### src/rtl/mem_arbiter_pkg.sv
// Shared encodings for the two-port memory arbiter: FSM states and grant identifiers.
package mem_arbiter_pkg;

    typedef enum logic [1:0] {
        ST_IDLE   = 2'd0,
        ST_BUSY_I = 2'd1,
        ST_BUSY_D = 2'd2,
        ST_DONE   = 2'd3
    } arb_state_e;

    localparam logic GNT_I = 1'b0;
    localparam logic GNT_D = 1'b1;

    function automatic arb_state_e busy_state(input logic gnt_id);
        return (gnt_id == GNT_D) ? ST_BUSY_D : ST_BUSY_I;
    endfunction

endpackage

### src/rtl/mem_arbiter_arb_pick.sv
// Combinational selector: a lone request always wins; on a tie the port not granted last wins.
module arb_pick
    import mem_arbiter_pkg::*;
(
    input  logic i_req,
    input  logic d_req,
    input  logic last_gnt,
    output logic gnt_valid,
    output logic gnt_id
);

    always_comb begin
        gnt_valid = i_req | d_req;
        gnt_id    = GNT_I;
        if (i_req && d_req) begin
            gnt_id = (last_gnt == GNT_I) ? GNT_D : GNT_I;
        end else if (d_req) begin
            gnt_id = GNT_D;
        end
    end

endmodule

### src/rtl/mem_arbiter.sv
// Serialises fetch (port i) and load/store (port d) onto one single-port memory bus.
// Define MEM_ARB_RR_EN for round-robin on ties; otherwise data has fixed priority.
module mem_arbiter
    import mem_arbiter_pkg::*;
#(
    parameter int AW = 32,
    parameter int DW = 32
) (
    input  logic            clk,
    input  logic            rst,
    input  logic            i_req,
    input  logic [AW-1:0]   i_addr,
    output logic [DW-1:0]   i_rdata,
    output logic            i_ack,
    input  logic            d_req,
    input  logic            d_we,
    input  logic [DW/8-1:0] d_be,
    input  logic [AW-1:0]   d_addr,
    input  logic [DW-1:0]   d_wdata,
    output logic [DW-1:0]   d_rdata,
    output logic            d_ack,
    output logic            m_req,
    output logic            m_we,
    output logic [DW/8-1:0] m_be,
    output logic [AW-1:0]   m_addr,
    output logic [DW-1:0]   m_wdata,
    input  logic [DW-1:0]   m_rdata,
    input  logic            m_ack
);

    localparam int BW = DW / 8;

    arb_state_e      state_q,   state_d;
    logic            m_req_q,   m_req_d;
    logic            m_we_q,    m_we_d;
    logic [BW-1:0]   m_be_q,    m_be_d;
    logic [AW-1:0]   m_addr_q,  m_addr_d;
    logic [DW-1:0]   m_wdata_q, m_wdata_d;
    logic [DW-1:0]   i_rdata_q, i_rdata_d;
    logic [DW-1:0]   d_rdata_q, d_rdata_d;
    logic            i_ack_q,   i_ack_d;
    logic            d_ack_q,   d_ack_d;
    logic            last_gnt;
    logic            gnt_valid;
    logic            gnt_id;

`ifdef MEM_ARB_RR_EN
    logic last_gnt_q, last_gnt_d;

    always_comb begin
        last_gnt_d = last_gnt_q;
        if (state_q == ST_IDLE && gnt_valid) begin
            last_gnt_d = gnt_id;
        end
    end

    always_ff @(posedge clk) begin
        if (rst) begin
            last_gnt_q <= GNT_I;
        end else begin
            last_gnt_q <= last_gnt_d;
        end
    end

    assign last_gnt = last_gnt_q;
`else
    // Pinning the last grant to fetch makes every tie resolve to data.
    assign last_gnt = GNT_I;
`endif

    arb_pick u_pick (
        .i_req     (i_req),
        .d_req     (d_req),
        .last_gnt  (last_gnt),
        .gnt_valid (gnt_valid),
        .gnt_id    (gnt_id)
    );

    always_comb begin
        state_d   = state_q;
        m_req_d   = m_req_q;
        m_we_d    = m_we_q;
        m_be_d    = m_be_q;
        m_addr_d  = m_addr_q;
        m_wdata_d = m_wdata_q;
        i_rdata_d = i_rdata_q;
        d_rdata_d = d_rdata_q;
        i_ack_d   = 1'b0;
        d_ack_d   = 1'b0;

        case (state_q)
            ST_IDLE: begin
                if (gnt_valid) begin
                    state_d = busy_state(gnt_id);
                    m_req_d = 1'b1;
                    if (gnt_id == GNT_D) begin
                        m_we_d    = d_we;
                        m_be_d    = d_be;
                        m_addr_d  = d_addr;
                        m_wdata_d = d_wdata;
                    end else begin
                        m_we_d    = 1'b0;
                        m_be_d    = '1;
                        m_addr_d  = i_addr;
                        m_wdata_d = '0;
                    end
                end
            end
            ST_BUSY_I: begin
                if (m_ack) begin
                    m_req_d   = 1'b0;
                    i_rdata_d = m_rdata;
                    i_ack_d   = 1'b1;
                    state_d   = ST_DONE;
                end
            end
            ST_BUSY_D: begin
                if (m_ack) begin
                    m_req_d   = 1'b0;
                    d_rdata_d = m_rdata;
                    d_ack_d   = 1'b1;
                    state_d   = ST_DONE;
                end
            end
            default: begin
                state_d = ST_IDLE;
            end
        endcase
    end

    always_ff @(posedge clk) begin
        if (rst) begin
            state_q   <= ST_IDLE;
            m_req_q   <= 1'b0;
            m_we_q    <= 1'b0;
            m_be_q    <= '0;
            m_addr_q  <= '0;
            m_wdata_q <= '0;
            i_rdata_q <= '0;
            d_rdata_q <= '0;
            i_ack_q   <= 1'b0;
            d_ack_q   <= 1'b0;
        end else begin
            state_q   <= state_d;
            m_req_q   <= m_req_d;
            m_we_q    <= m_we_d;
            m_be_q    <= m_be_d;
            m_addr_q  <= m_addr_d;
            m_wdata_q <= m_wdata_d;
            i_rdata_q <= i_rdata_d;
            d_rdata_q <= d_rdata_d;
            i_ack_q   <= i_ack_d;
            d_ack_q   <= d_ack_d;
        end
    end

    assign m_req   = m_req_q;
    assign m_we    = m_we_q;
    assign m_be    = m_be_q;
    assign m_addr  = m_addr_q;
    assign m_wdata = m_wdata_q;
    assign i_rdata = i_rdata_q;
    assign d_rdata = d_rdata_q;
    assign i_ack   = i_ack_q;
    assign d_ack   = d_ack_q;

endmodule

### config.mk
export PLATFORM = asap7
export DESIGN_NAME = mem_arbiter
export DESIGN_NICKNAME = d
export VERILOG_FILES = /design/src/rtl/mem_arbiter_pkg.sv /design/src/rtl/mem_arbiter_arb_pick.sv /design/src/rtl/mem_arbiter.sv
export SDC_FILE = /design/constraint.sdc
export NUM_CORES = 1
export LEC_CHECK = 0
export ABC_CLOCK_PERIOD_IN_PS = 177
export CAP_MARGIN = 10
export CORE_MARGIN = 2
export CORE_UTILIZATION = 65
export CORNER = BC
export CTS_BUF_LIST = BUFx8_ASAP7_75t_R
export CTS_CLUSTER_SIZE = 14
export DETAILED_ROUTE_END_ITERATION = 10
export DONT_BUFFER_PORTS = 1
export GPL_ROUTABILITY_DRIVEN = 0
export GPL_TIMING_DRIVEN = 0
export MAX_ROUTING_LAYER = M5
export PLACE_DENSITY = 0.84
export SETUP_SLACK_MARGIN = 15.0
export SYNTH_ARGS = -nofsm -noshare
export SYNTH_HDL_FRONTEND = slang
export SYNTH_HIERARCHICAL = 1
export SYNTH_MINIMUM_KEEP_SIZE = 0
export SYNTH_SLANG_ARGS = --single-unit
### constraint.sdc
# times in ps, capacitances in fF
create_clock -name clk -period 177 [get_ports clk]
set_input_delay 17.7 -clock clk [delete_from_list [all_inputs] [get_ports clk]]
set_output_delay 17.7 -clock clk [all_outputs]
set_load 1 [all_outputs]
==> impl_metrics.env, run 1 <==
export IMPL_area_delta_synth_final_pct=28.3
export IMPL_core_sq_um=137
export IMPL_dp_hpwl_um=1880
export IMPL_synthDominantCellAreaShare_pct=43.8
export IMPL_wl_per_cell_um=2.69
export IMPL_overflow=0
export IMPL_final_hold_viol_count=0
export IMPL_worstReg2RegStart="state_q[0]$_SDFFE_PP0P_"
export IMPL_grt_pass1_vias=7152
export IMPL_drive_gt1_share_pct=49.2
export IMPL_vdd_drop_max_mv=13.3
export IMPL_placementRows=43
export IMPL_final_period_utilization_pct=92.8
export IMPL_synth_area_per_cell_sq_um=0.126
export IMPL_drc=0
export IMPL_ant_nets=0
export IMPL_critPathMaxFanout=10
export IMPL_cp_startpoint="state_q[0]$_SDFFE_PP0P_"
export IMPL_io_buffers=0
export IMPL_maxCapViolations=0
export IMPL_setup_worst_path_end="m_addr[16]$_SDFFE_PP0P_"
export IMPL_cts_sinks=138
export IMPL_grt_pass1_wl_um=3820
export IMPL_p_leak_uw=0.0737
export IMPL_root_buffer="BUFx8"
export IMPL_yosysWarnings=33
export IMPL_rr_endpoint="m_addr[16]$_SDFFE_PP0P_"
export IMPL_path_class="register to register"
export IMPL_final_max_slew_violation_count=0
export IMPL_gr_usage_m4_pct=7.52
export IMPL_syn_instance_count=728
export IMPL_vias_per_cell=7.51
export IMPL_fin_tns_setup_ps=0
export IMPL_cts_setup_buffers=0
export IMPL_status="finished, final reports clean"
export IMPL_hold_class="input pin to register"
export IMPL_start_kind="register"
export IMPL_final_cell_mix="308 x BUFx2, 138 x INVx1, 138 x DFFHQNx1"
export IMPL_busiest_layer="M3"
export IMPL_worstPathRequired_ps=210
export IMPL_use_m3_pct=23.6
export IMPL_tightestPinTransition_ps=51.8
export IMPL_start_util_pct=66.9
export IMPL_ys_ff_latch=138
export IMPL_synth_seq_area_share_pct=43.8
export IMPL_fmax_ghz=6.09
export IMPL_pin_count=274
export IMPL_cp_arrival_ps=198
export IMPL_setup_viol=0
export IMPL_rrSetupSlack_ps=13
export IMPL_synth_area_sq_um=91.8
export IMPL_dieArea_sq_um=252
export IMPL_cts_buffers_inserted=17
export IMPL_layout_min_cycle_time_ps=164
export IMPL_vias=8318
export IMPL_path_clk_slew_ps=11
export IMPL_skew_ps=2.00
export IMPL_layout_commonest_cell="BUFx2"
export IMPL_use_m2_pct=22.2
export IMPL_async_flop_share_pct=0
export IMPL_ys_flop_type="DFFHQNx1"
export IMPL_first_pass_iters=4
export IMPL_rsz0062_at_grt="true"
export IMPL_endpoint_kind="register"
export IMPL_chipHeight_um=15.9
export IMPL_synthTopCellsByArea="DFFHQNx1 44%, INVx1 6.5%, AND2x2 6.3%, OAI22x1 5.1%, OA211x2 4.7%"
export IMPL_fin_cells=1108
export IMPL_clk_latency_ps=46
export IMPL_yosysTopAreaCell="DFFHQNx1"
export IMPL_dpl_cell_count=814
export IMPL_tritoncts="built"
export IMPL_powerDensity_nw_per_um2=25600
export IMPL_cts_buffer_depth=2
export IMPL_num_antenna_cells=0
export IMPL_grt_max_degree=17
export IMPL_relSlewSlack_pct=83.8
export IMPL_track_usage_pct=15.8
export IMPL_drt_initial_drc_count=170
export IMPL_nets=1149
export IMPL_synth_fp_nets=866
export IMPL_r2r_cells=6
export IMPL_wirelength_um=2990
export IMPL_h_tree_depth=4
export IMPL_die_width_um=15.9
export IMPL_synthDistinctLibCells=24
layer usage:
metal	wire length, um	part of all wire (%)	up-vias
M1	-	-	2964
M2	843	28	4222
M3	1380	46	926
M4	502	17	206
M5	259	8.7	0
M6	0	0	0
M7	0	0	-
state kept, by name, summed over array words and instances (netlist names):
name	cells
d_rdata	32
i_rdata	32
m_addr	32
m_wdata	32
m_be	4
state_q	2
d_ack	1
i_ack	1
m_req	1
m_we	1
logic make-up (layout without fill, tap and decap cells):
logic type	Yosys count	count (layout)	synth area share (%)
AO/OA/AOI/OAI	173	173	21.3
other	1	1	0.0476
AND/OR/NAND/NOR	212	212	21.7
buffers and inverters	204	498	13.1
flip-flops	138	138	43.8
where the power goes:
group | total (uW) | internal [uW] | switching [uW]
combinational | 681 | 323 | 359
clock | 973 | 528 | 445
sequential | 1360 | 1310 | 50.3
worst max-delay path, cell delays in order (launching register included):
cell      delay, ps
DFFHQNx1         38
BUFx6f           18
AND3x4           22
BUFx6f           16
NAND2x2          17
BUFx12f          20
OAI22x1          13
metrics by stage:
stage / utilization (%) / worst slack, ps / hold slack, ps / cell area [sq um] / power [uW]
2_1_floorplan: - / 24.5 / 21.6 / 91.8 / 1830
3_3_place_gp: 68.7 / 19.4 / 22.4 / 94.3 / 1890
3_5_place_dp: 68.7 / 17.6 / 22.6 / 94.3 / 1890
4_1_cts: 80.7 / 18.8 / -7.70 / 111 / 2930
5_1_grt: 85.8 / 10.6 / 5.43 / 118 / 3070
6_report: 85.8 / 12.7 / 6.32 / 118 / 3010
worst min path at each step:
stage	from	endpoint	slack [ps]	cells after the start
after global placement	i_addr[2]	m_addr[2]$_SDFFE_PP0P_	22	2
after global routing	d_req	state_q[0]$_SDFFE_PP0P_	5	3
after detailed placement	i_addr[6]	m_addr[6]$_SDFFE_PP0P_	23	2
after CTS	d_addr[15]	m_addr[15]$_SDFFE_PP0P_	-8	4
final	d_req	state_q[0]$_SDFFE_PP0P_	6	3
after floorplan	i_addr[28]	m_addr[28]$_SDFFE_PP0P_	22	2
area by class of cell:
| type | count | area (sq um) |
|---|---|---|
| Inverter | 140 | 6.21 |
| Tie cell | 1 | 0.0437 |
| Sequential cell | 138 | 40.2 |
| Multi-Input combinational cell | 385 | 39.5 |
| Buffer | 64 | 5.92 |
| Clock inverter | 10 | 0.642 |
| Timing Repair Buffer | 264 | 19.2 |
| Clock buffer | 20 | 3.50 |
| Tap cell | 86 | 2.51 |
| Fill cell | 486 | 19.5 |
repair_timing:
item,in CTS,in global routing
hold buffers,170,94
gates resized for setup,0,5
hold endpoints to repair,133,64
endpoints found under the setup margin,0,42
cells in the mapped netlist (6+ instances only):
master,number
INVx1,136
OA21x2,35
AOI21x1,34
AND2x2,66
OAI22x1,32
OR3x1,36
BUFx6f,6
BUFx3,9
AO21x1,35
AND5x1,32
BUFx2,46
NOR2x1,35
AND3x1,34
DFFHQNx1,138
OA211x2,37
Note: power is estimated with default switching activity, not from simulation.
==> run 2: changes to the inputs <==
--- a/config.mk
+++ b/config.mk
@@ -5,10 +5,11 @@
 export SDC_FILE = /design/constraint.sdc
 export NUM_CORES = 1
 export LEC_CHECK = 0
-export ABC_CLOCK_PERIOD_IN_PS = 177
+export ABC_AREA = 1
+export ABC_CLOCK_PERIOD_IN_PS = 190
 export CAP_MARGIN = 10
 export CORE_MARGIN = 2
-export CORE_UTILIZATION = 65
+export CORE_UTILIZATION = 70
 export CORNER = BC
 export CTS_BUF_LIST = BUFx8_ASAP7_75t_R
 export CTS_CLUSTER_SIZE = 14
@@ -17,7 +18,7 @@
 export GPL_ROUTABILITY_DRIVEN = 0
 export GPL_TIMING_DRIVEN = 0
 export MAX_ROUTING_LAYER = M5
-export PLACE_DENSITY = 0.84
+export PLACE_DENSITY = 0.92
 export SETUP_SLACK_MARGIN = 15.0
 export SYNTH_ARGS = -nofsm -noshare
 export SYNTH_HDL_FRONTEND = slang
==> constraint.sdc (replaced) <==
# times in ps, capacitances in fF
create_clock -name clk -period 190 [get_ports clk]
set_input_delay 19 -clock clk [delete_from_list [all_inputs] [get_ports clk]]
set_output_delay 19 -clock clk [all_outputs]
set_load 1 [all_outputs]
==> run 2 against run 1 <==
Effect of this change: hold slack got worse by 7.6 ps; sequential share of layout area is 1.5 points lower; fmax decreased by 3.9%; the flow now finishes with violations (negative hold slack); power rose by 38%; die area fell by 3.8%; combinational power increased by 120%; sequential cell count did not move; synthesized area increased by 2.2%; via count up 2.3%; sequential power is 24% higher; largest power group unchanged; utilization rose by 8.6 points.
==> impl_metrics.env, run 2 <==
export IMPL_fin_ws_ps=19.0
export IMPL_skew_ps=2.33
export IMPL_die_width_um=15.6
export IMPL_syn_instance_count=726
export IMPL_layout_commonest_cell="BUFx2"
export IMPL_root_buffer="BUFx8"
export IMPL_clk_latency_ps=46
export IMPL_ys_ff_latch=138
export IMPL_pwr_share_seq_pct=40.5
export IMPL_p_leak_uw=0.0691
export IMPL_io_buffers=0
export IMPL_critPathMaxFanout=10
export IMPL_track_usage_pct=17.5
export IMPL_endpoint_kind="register"
export IMPL_slowest_stage="DFFHQNx2"
export IMPL_drc=0
export IMPL_overflow=0
export IMPL_power_frac_comb_pct=36.1
export IMPL_cp_num_buf_inv=4
export IMPL_fmax_ghz=5.85
export IMPL_path_class="register to register"
export IMPL_synth_area_per_cell_sq_um=0.129
export IMPL_rsz0062_at_grt="false"
export IMPL_switching_share_pct=34.5
export IMPL_start_util_pct=71.9
export IMPL_layout_min_cycle_time_ps=171
export IMPL_cp_startpoint="state_q[0]$_SDFFE_PP0P_"
export IMPL_cts_buffer_depth=2
export IMPL_ys_flop_type="DFFHQNx1"
export IMPL_core_sq_um=130
export IMPL_pin_count=274
export IMPL_maxCapViolations=0
export IMPL_async_flop_share_pct=0
export IMPL_final_max_slew_violation_count=0
export IMPL_final_period_utilization_pct=90.0
export IMPL_start_kind="register"
export IMPL_h_tree_depth=4
export IMPL_worstHoldStart="d_addr[24]"
export IMPL_internal_power_uw=2720
export IMPL_nets=1187
export IMPL_worstPathRequired_ps=229
export IMPL_yosysTopAreaCell="DFFHQNx1"
export IMPL_dp_hpwl_um=1820
export IMPL_synthDominantCellAreaShare_pct=42.9
export IMPL_setup_viol=0
export IMPL_synth_area_sq_um=93.8
export IMPL_synth_seq_area_share_pct=42.9
export IMPL_first_pass_iters=4
export IMPL_cpMostUsedCell="BUFx6f"
export IMPL_tritoncts="built"
export IMPL_vdd_drop_max_mv=15.4
export IMPL_final_cell_mix="331 x BUFx2, 140 x INVx1, 136 x DFFHQNx1"
export IMPL_synthTopCellsByArea="DFFHQNx1 43%, AOI21x1 13%, INVx1 6.5%, AO21x1 6.3%, AND2x2 6.1%"
export IMPL_dieArea_sq_um=243
export IMPL_synthDistinctLibCells=23
export IMPL_cp_arrival_ps=210
export IMPL_grt_pass1_wl_um=4100
export IMPL_netSwitchingPower_uw=1430
export IMPL_tightestPinTransition_ps=59.0
export IMPL_post_dp_cell_area_sq_um=96.3
export IMPL_holdWs_ps=-1.25
export IMPL_path_clk_slew_ps=13
export IMPL_synth_most_common_cell="INVx1"
export IMPL_cts_buffers_inserted=17
export IMPL_ant_nets=0
export IMPL_wirelength_um=3340
export IMPL_wl_per_cell_um=2.92
export IMPL_placementRows=42
export IMPL_yosysWarnings=33
export IMPL_synth_fp_nets=864
export IMPL_synth_common_cells="139 x INVx1, 138 x DFFHQNx1, 106 x AOI21x1, 68 x AO21x1, 65 x AND2x2"
export IMPL_critPathTopFamily="buffers and inverters"
export IMPL_vias=8512
export IMPL_failed_checks="negative hold slack"
export IMPL_final_area_sq_um=123
export IMPL_vias_per_cell=7.43
export IMPL_relSlewSlack_pct=81.6
export IMPL_pre_cts_ws_ps=10.3
export IMPL_worstReg2RegStart="state_q[0]$_SDFFE_PP0P_"
export IMPL_grt_max_degree=17
export IMPL_drive_gt1_share_pct=47.1
export IMPL_cp_cell_sequence="INVx3 -> NOR2x2 -> NAND2x1 -> BUFx6f -> BUFx6f -> OA21x2 -> BUFx2"
export IMPL_final_hold_viol_count=2
export IMPL_cts_sinks=138
export IMPL_powerDensity_nw_per_um2=33800
export IMPL_area_delta_synth_final_pct=31.2
export IMPL_chipHeight_um=15.6
export IMPL_clkPwrFrac_pct=23.4
export IMPL_fin_util_pct=94.4
export IMPL_hold_class="input pin to register"
export IMPL_status="finished with violations"
export IMPL_grt_pass1_vias=7166
export IMPL_fin_tns_setup_ps=0
export IMPL_cpPeakStageDelay_ps=56
export IMPL_num_antenna_cells=0
export IMPL_drt_initial_drc_count=165
run 2: cell families (layout without fill, tap and decap cells):
| group | Yosys count | count (layout) | share of synthesized area [%] |
|---|---|---|---|
| simple gates | 116 | 116 | 11.2 |
| flops | 138 | 138 | 42.9 |
| other cells | 1 | 1 | 0.0466 |
| compound gates | 275 | 275 | 33.5 |
| buf+inv | 196 | 532 | 12.3 |
run 2: final cells by class:
cell class	instances	area, sq um
inverters	144	6.40
multi-input cells	391	42.0
repair buffers	304	22.3
clock buffers	21	3.67
plain buffers	52	5.18
clock inverters	11	0.846
fillers	301	7.30
flip-flops and latches	138	40.3
well taps	84	2.45
tie cells	1	0.0437
run 2: metal layers:
layer / wire length [um] / part of all wire [%] / global-route usage [%] / vias up
M7: 0 / 0 / - / -
M6: 0 / 0 / - / 0
M5: 292 / 8.7 / 6.02 / 0
M4: 496 / 15 / 7.21 / 239
M3: 1610 / 48 / 27.6 / 977
M2: 938 / 28 / 24.9 / 4352
M1: - / - / - / 2944
run 2: power groups by stage:
stage / Sequential (uW) / Clock, uW / Combinational (uW)
4_1_cts: 1660 / 960 / 1300
3_5_place_dp: 1700 / 0 / 1180
2_1_floorplan: 1680 / 0 / 1050
5_1_grt: 1690 / 998 / 1550
3_3_place_gp: 1690 / 0 / 1160
6_report: 1680 / 974 / 1500
run 2: worst register-to-register path, stage by stage, from the launching register on:
cell      delay (ps)
DFFHQNx2          56
INVx3             15
NOR2x2            10
NAND2x1           13
BUFx6f            19
BUFx6f            19
OA21x2            20
BUFx2             12
run 2: final timing paths:
path,end,slack (ps),cells past startpoint
min,m_addr[24]$_SDFFE_PP0P_,-1,4
max reg2reg,d_rdata[31]$_SDFFE_PP0P_,19,7
max,d_rdata[31]$_SDFFE_PP0P_,19,7
min reg2reg,d_rdata[9]$_SDFFE_PP0P_,36,1
run 2: repair_timing:
action	CTS	global route
setup endpoints to repair	38	45
resized for setup	2	0
setup buffers	0	6
hold buffers	171	127
hold endpoints to repair	136	68
pin swaps	0	1
run 2: metrics by stage:
stage / std cells / total power (uW) / hold WS [ps]
finish: 1146 / 4160 / -1.25
global route: 1146 / 4230 / -2.53
CTS: 1013 / 3920 / -24.4
detailed placement: 810 / 2880 / 22.5
global placement: 810 / 2850 / 22.3
floorplan: 726 / 2730 / 21.7
==> run 3: changes to the inputs <==
--- a/config.mk
+++ b/config.mk
@@ -5,7 +5,6 @@
 export SDC_FILE = /design/constraint.sdc
 export NUM_CORES = 1
 export LEC_CHECK = 0
-export ABC_AREA = 1
 export ABC_CLOCK_PERIOD_IN_PS = 190
 export CAP_MARGIN = 10
 export CORE_MARGIN = 2
==> run 3 against run 2 <==
Effect of this change: the run now ends clean; routed wire length down 8.9%; setup slack worse by 4.6 ps; non-clock buffer count is 64 lower; hold slack gained 3.1 ps; clock power fell by 2.7%; largest cell class is now sequential cells; largest power group unchanged; highest routed layer unchanged.
==> impl_metrics.env, run 3 (synthesis gave the netlist of run 1 again) <==
export IMPL_fin_tns_setup_ps=0
export IMPL_track_usage_pct=17.6
export IMPL_powerDensity_nw_per_um2=24700
export IMPL_overflow=0
export IMPL_skew_ps=2.63
export IMPL_drc=0
export IMPL_cts_sinks=138
export IMPL_cts_buffer_depth=2
export IMPL_multi_input_area_sq_um=39.5
export IMPL_final_hold_viol_count=0
export IMPL_final_period_utilization_pct=92.4
export IMPL_dp_hpwl_um=1880
export IMPL_grt_max_degree=17
export IMPL_die_width_um=15.5
export IMPL_relSlewSlack_pct=82.8
export IMPL_rsz0062_at_grt="true"
export IMPL_worstPathRequired_ps=231
export IMPL_num_antenna_cells=0
export IMPL_nets=1113
export IMPL_dpl_cell_count=810
export IMPL_vias_per_cell=7.76
export IMPL_wirelength_um=3040
export IMPL_clk_latency_ps=47
export IMPL_start_util_pct=72.8
export IMPL_root_buffer="BUFx8"
export IMPL_cpPeakStageDelay_ps=40
export IMPL_area_delta_synth_final_pct=26.5
export IMPL_tightestPinTransition_ps=55.0
export IMPL_grt_pass1_vias=7237
export IMPL_rrSetupSlack_ps=14
export IMPL_endpoint_kind="register"
export IMPL_layout_commonest_cell="BUFx2"
export IMPL_final_area_sq_um=116
export IMPL_slowest_stage="DFFHQNx1"
export IMPL_fillerInstances=339
export IMPL_path_class="register to register"
export IMPL_core_sq_um=126
export IMPL_path_clk_slew_ps=12
export IMPL_first_pass_iters=4
export IMPL_vias=8300
export IMPL_fmax_ghz=5.70
export IMPL_h_tree_depth=4
export IMPL_status="finished, final reports clean"
export IMPL_grt_pass1_wl_um=4040
export IMPL_total_power_uw=2870
export IMPL_ff_latch_area_sq_um=40.2
export IMPL_p_leak_uw=0.0743
export IMPL_fin_util_pct=92.1
export IMPL_post_dp_cell_area_sq_um=94.2
export IMPL_fin_cells=1070
export IMPL_chipHeight_um=15.5
export IMPL_cp_cell_sequence="BUFx6f -> AND3x4 -> BUFx12f -> NAND2x2 -> BUFx6f -> BUFx6f -> OAI22x1 -> BUFx2"
export IMPL_critPathMaxFanout=7
export IMPL_layout_min_cycle_time_ps=176
export IMPL_tritoncts="built"
export IMPL_pin_count=274
export IMPL_final_cell_mix="255 x BUFx2, 138 x INVx1, 138 x DFFHQNx1"
export IMPL_critPathTopFamily="buffers and inverters"
export IMPL_maxCapViolations=0
export IMPL_cp_num_buf_inv=5
export IMPL_final_max_slew_violation_count=0
export IMPL_cpMostUsedCell="BUFx6f"
export IMPL_wl_per_cell_um=2.84
export IMPL_cp_arrival_ps=216
export IMPL_cts_buffers_inserted=17
export IMPL_dieArea_sq_um=239
export IMPL_hold_class="input pin to register"
export IMPL_vdd_drop_max_mv=11.2
export IMPL_start_kind="register"
export IMPL_drt_initial_drc_count=231
export IMPL_placementRows=41
export IMPL_io_buffers=0
export IMPL_setup_viol=0
export IMPL_ant_nets=0
export IMPL_drive_gt1_share_pct=47.5
-- run 3: area by class of cell --
cell class	count	share of cell area, %
tap	82	2.06
tie	1	0.0377
buffer	64	5.25
clock inverter	10	0.502
sequential	138	34.7
clock buffer	22	3.31
inverter	140	5.35
multi-input combinational	385	34.0
timing repair buffer	228	14.8
-- run 3: power breakdown --
group,switching (uW),total (uW),internal [uW]
Clock,412,948,536
Combinational,342,655,313
Sequential,48.1,1270,1220
-- run 3: final timing paths --
path,depth (start not counted),startpoint,end
setup / recovery,8,state_q[1]$_SDFFE_PP0P_,m_addr[8]$_SDFFE_PP0P_
hold / removal,3,m_rdata[8],i_rdata[8]$_SDFFE_PP0P_
setup reg to reg,8,state_q[1]$_SDFFE_PP0P_,m_addr[8]$_SDFFE_PP0P_
hold reg to reg,2,m_addr[7]$_SDFFE_PP0P_,m_addr[7]$_SDFFE_PP0P_
-- run 3: worst register-to-register path: cells and delay by family (launching register included) --
family          cells  stage delay (ps)
flops               1               40
simple gates        2               37
buf+inv             5               81
compound gates      1               11
-- run 3: what timing repair did --
item / 4_1_cts / 5_1_grt
setup endpoints to repair: 0 / 30
hold buffers: 170 / 42
endpoints found under the hold margin: 133 / 60
resized for setup: 0 / 16
setup buffers: 0 / 13
-- run 3: per-layer routing --
metal  vias to the layer above  wire length [um]  global-route usage (%)
M6                           0                 0                       -
M5                           0               259                    6.95
M3                        1005              1400                    26.4
M7                           -                 0                       -
M2                        4190               875                    24.1
M1                        2894                 -                       -
M4                         211               509                    9.07
-- run 3: stage by stage --
step	setup slack [ps]	hold WS (ps)
2_1_floorplan	37.5	22.9
4_1_cts	19.6	-13.7
3_5_place_dp	30.8	23.6
5_1_grt	13.0	-0.0199
6_report	14.4	1.88
3_3_place_gp	32.4	23.4
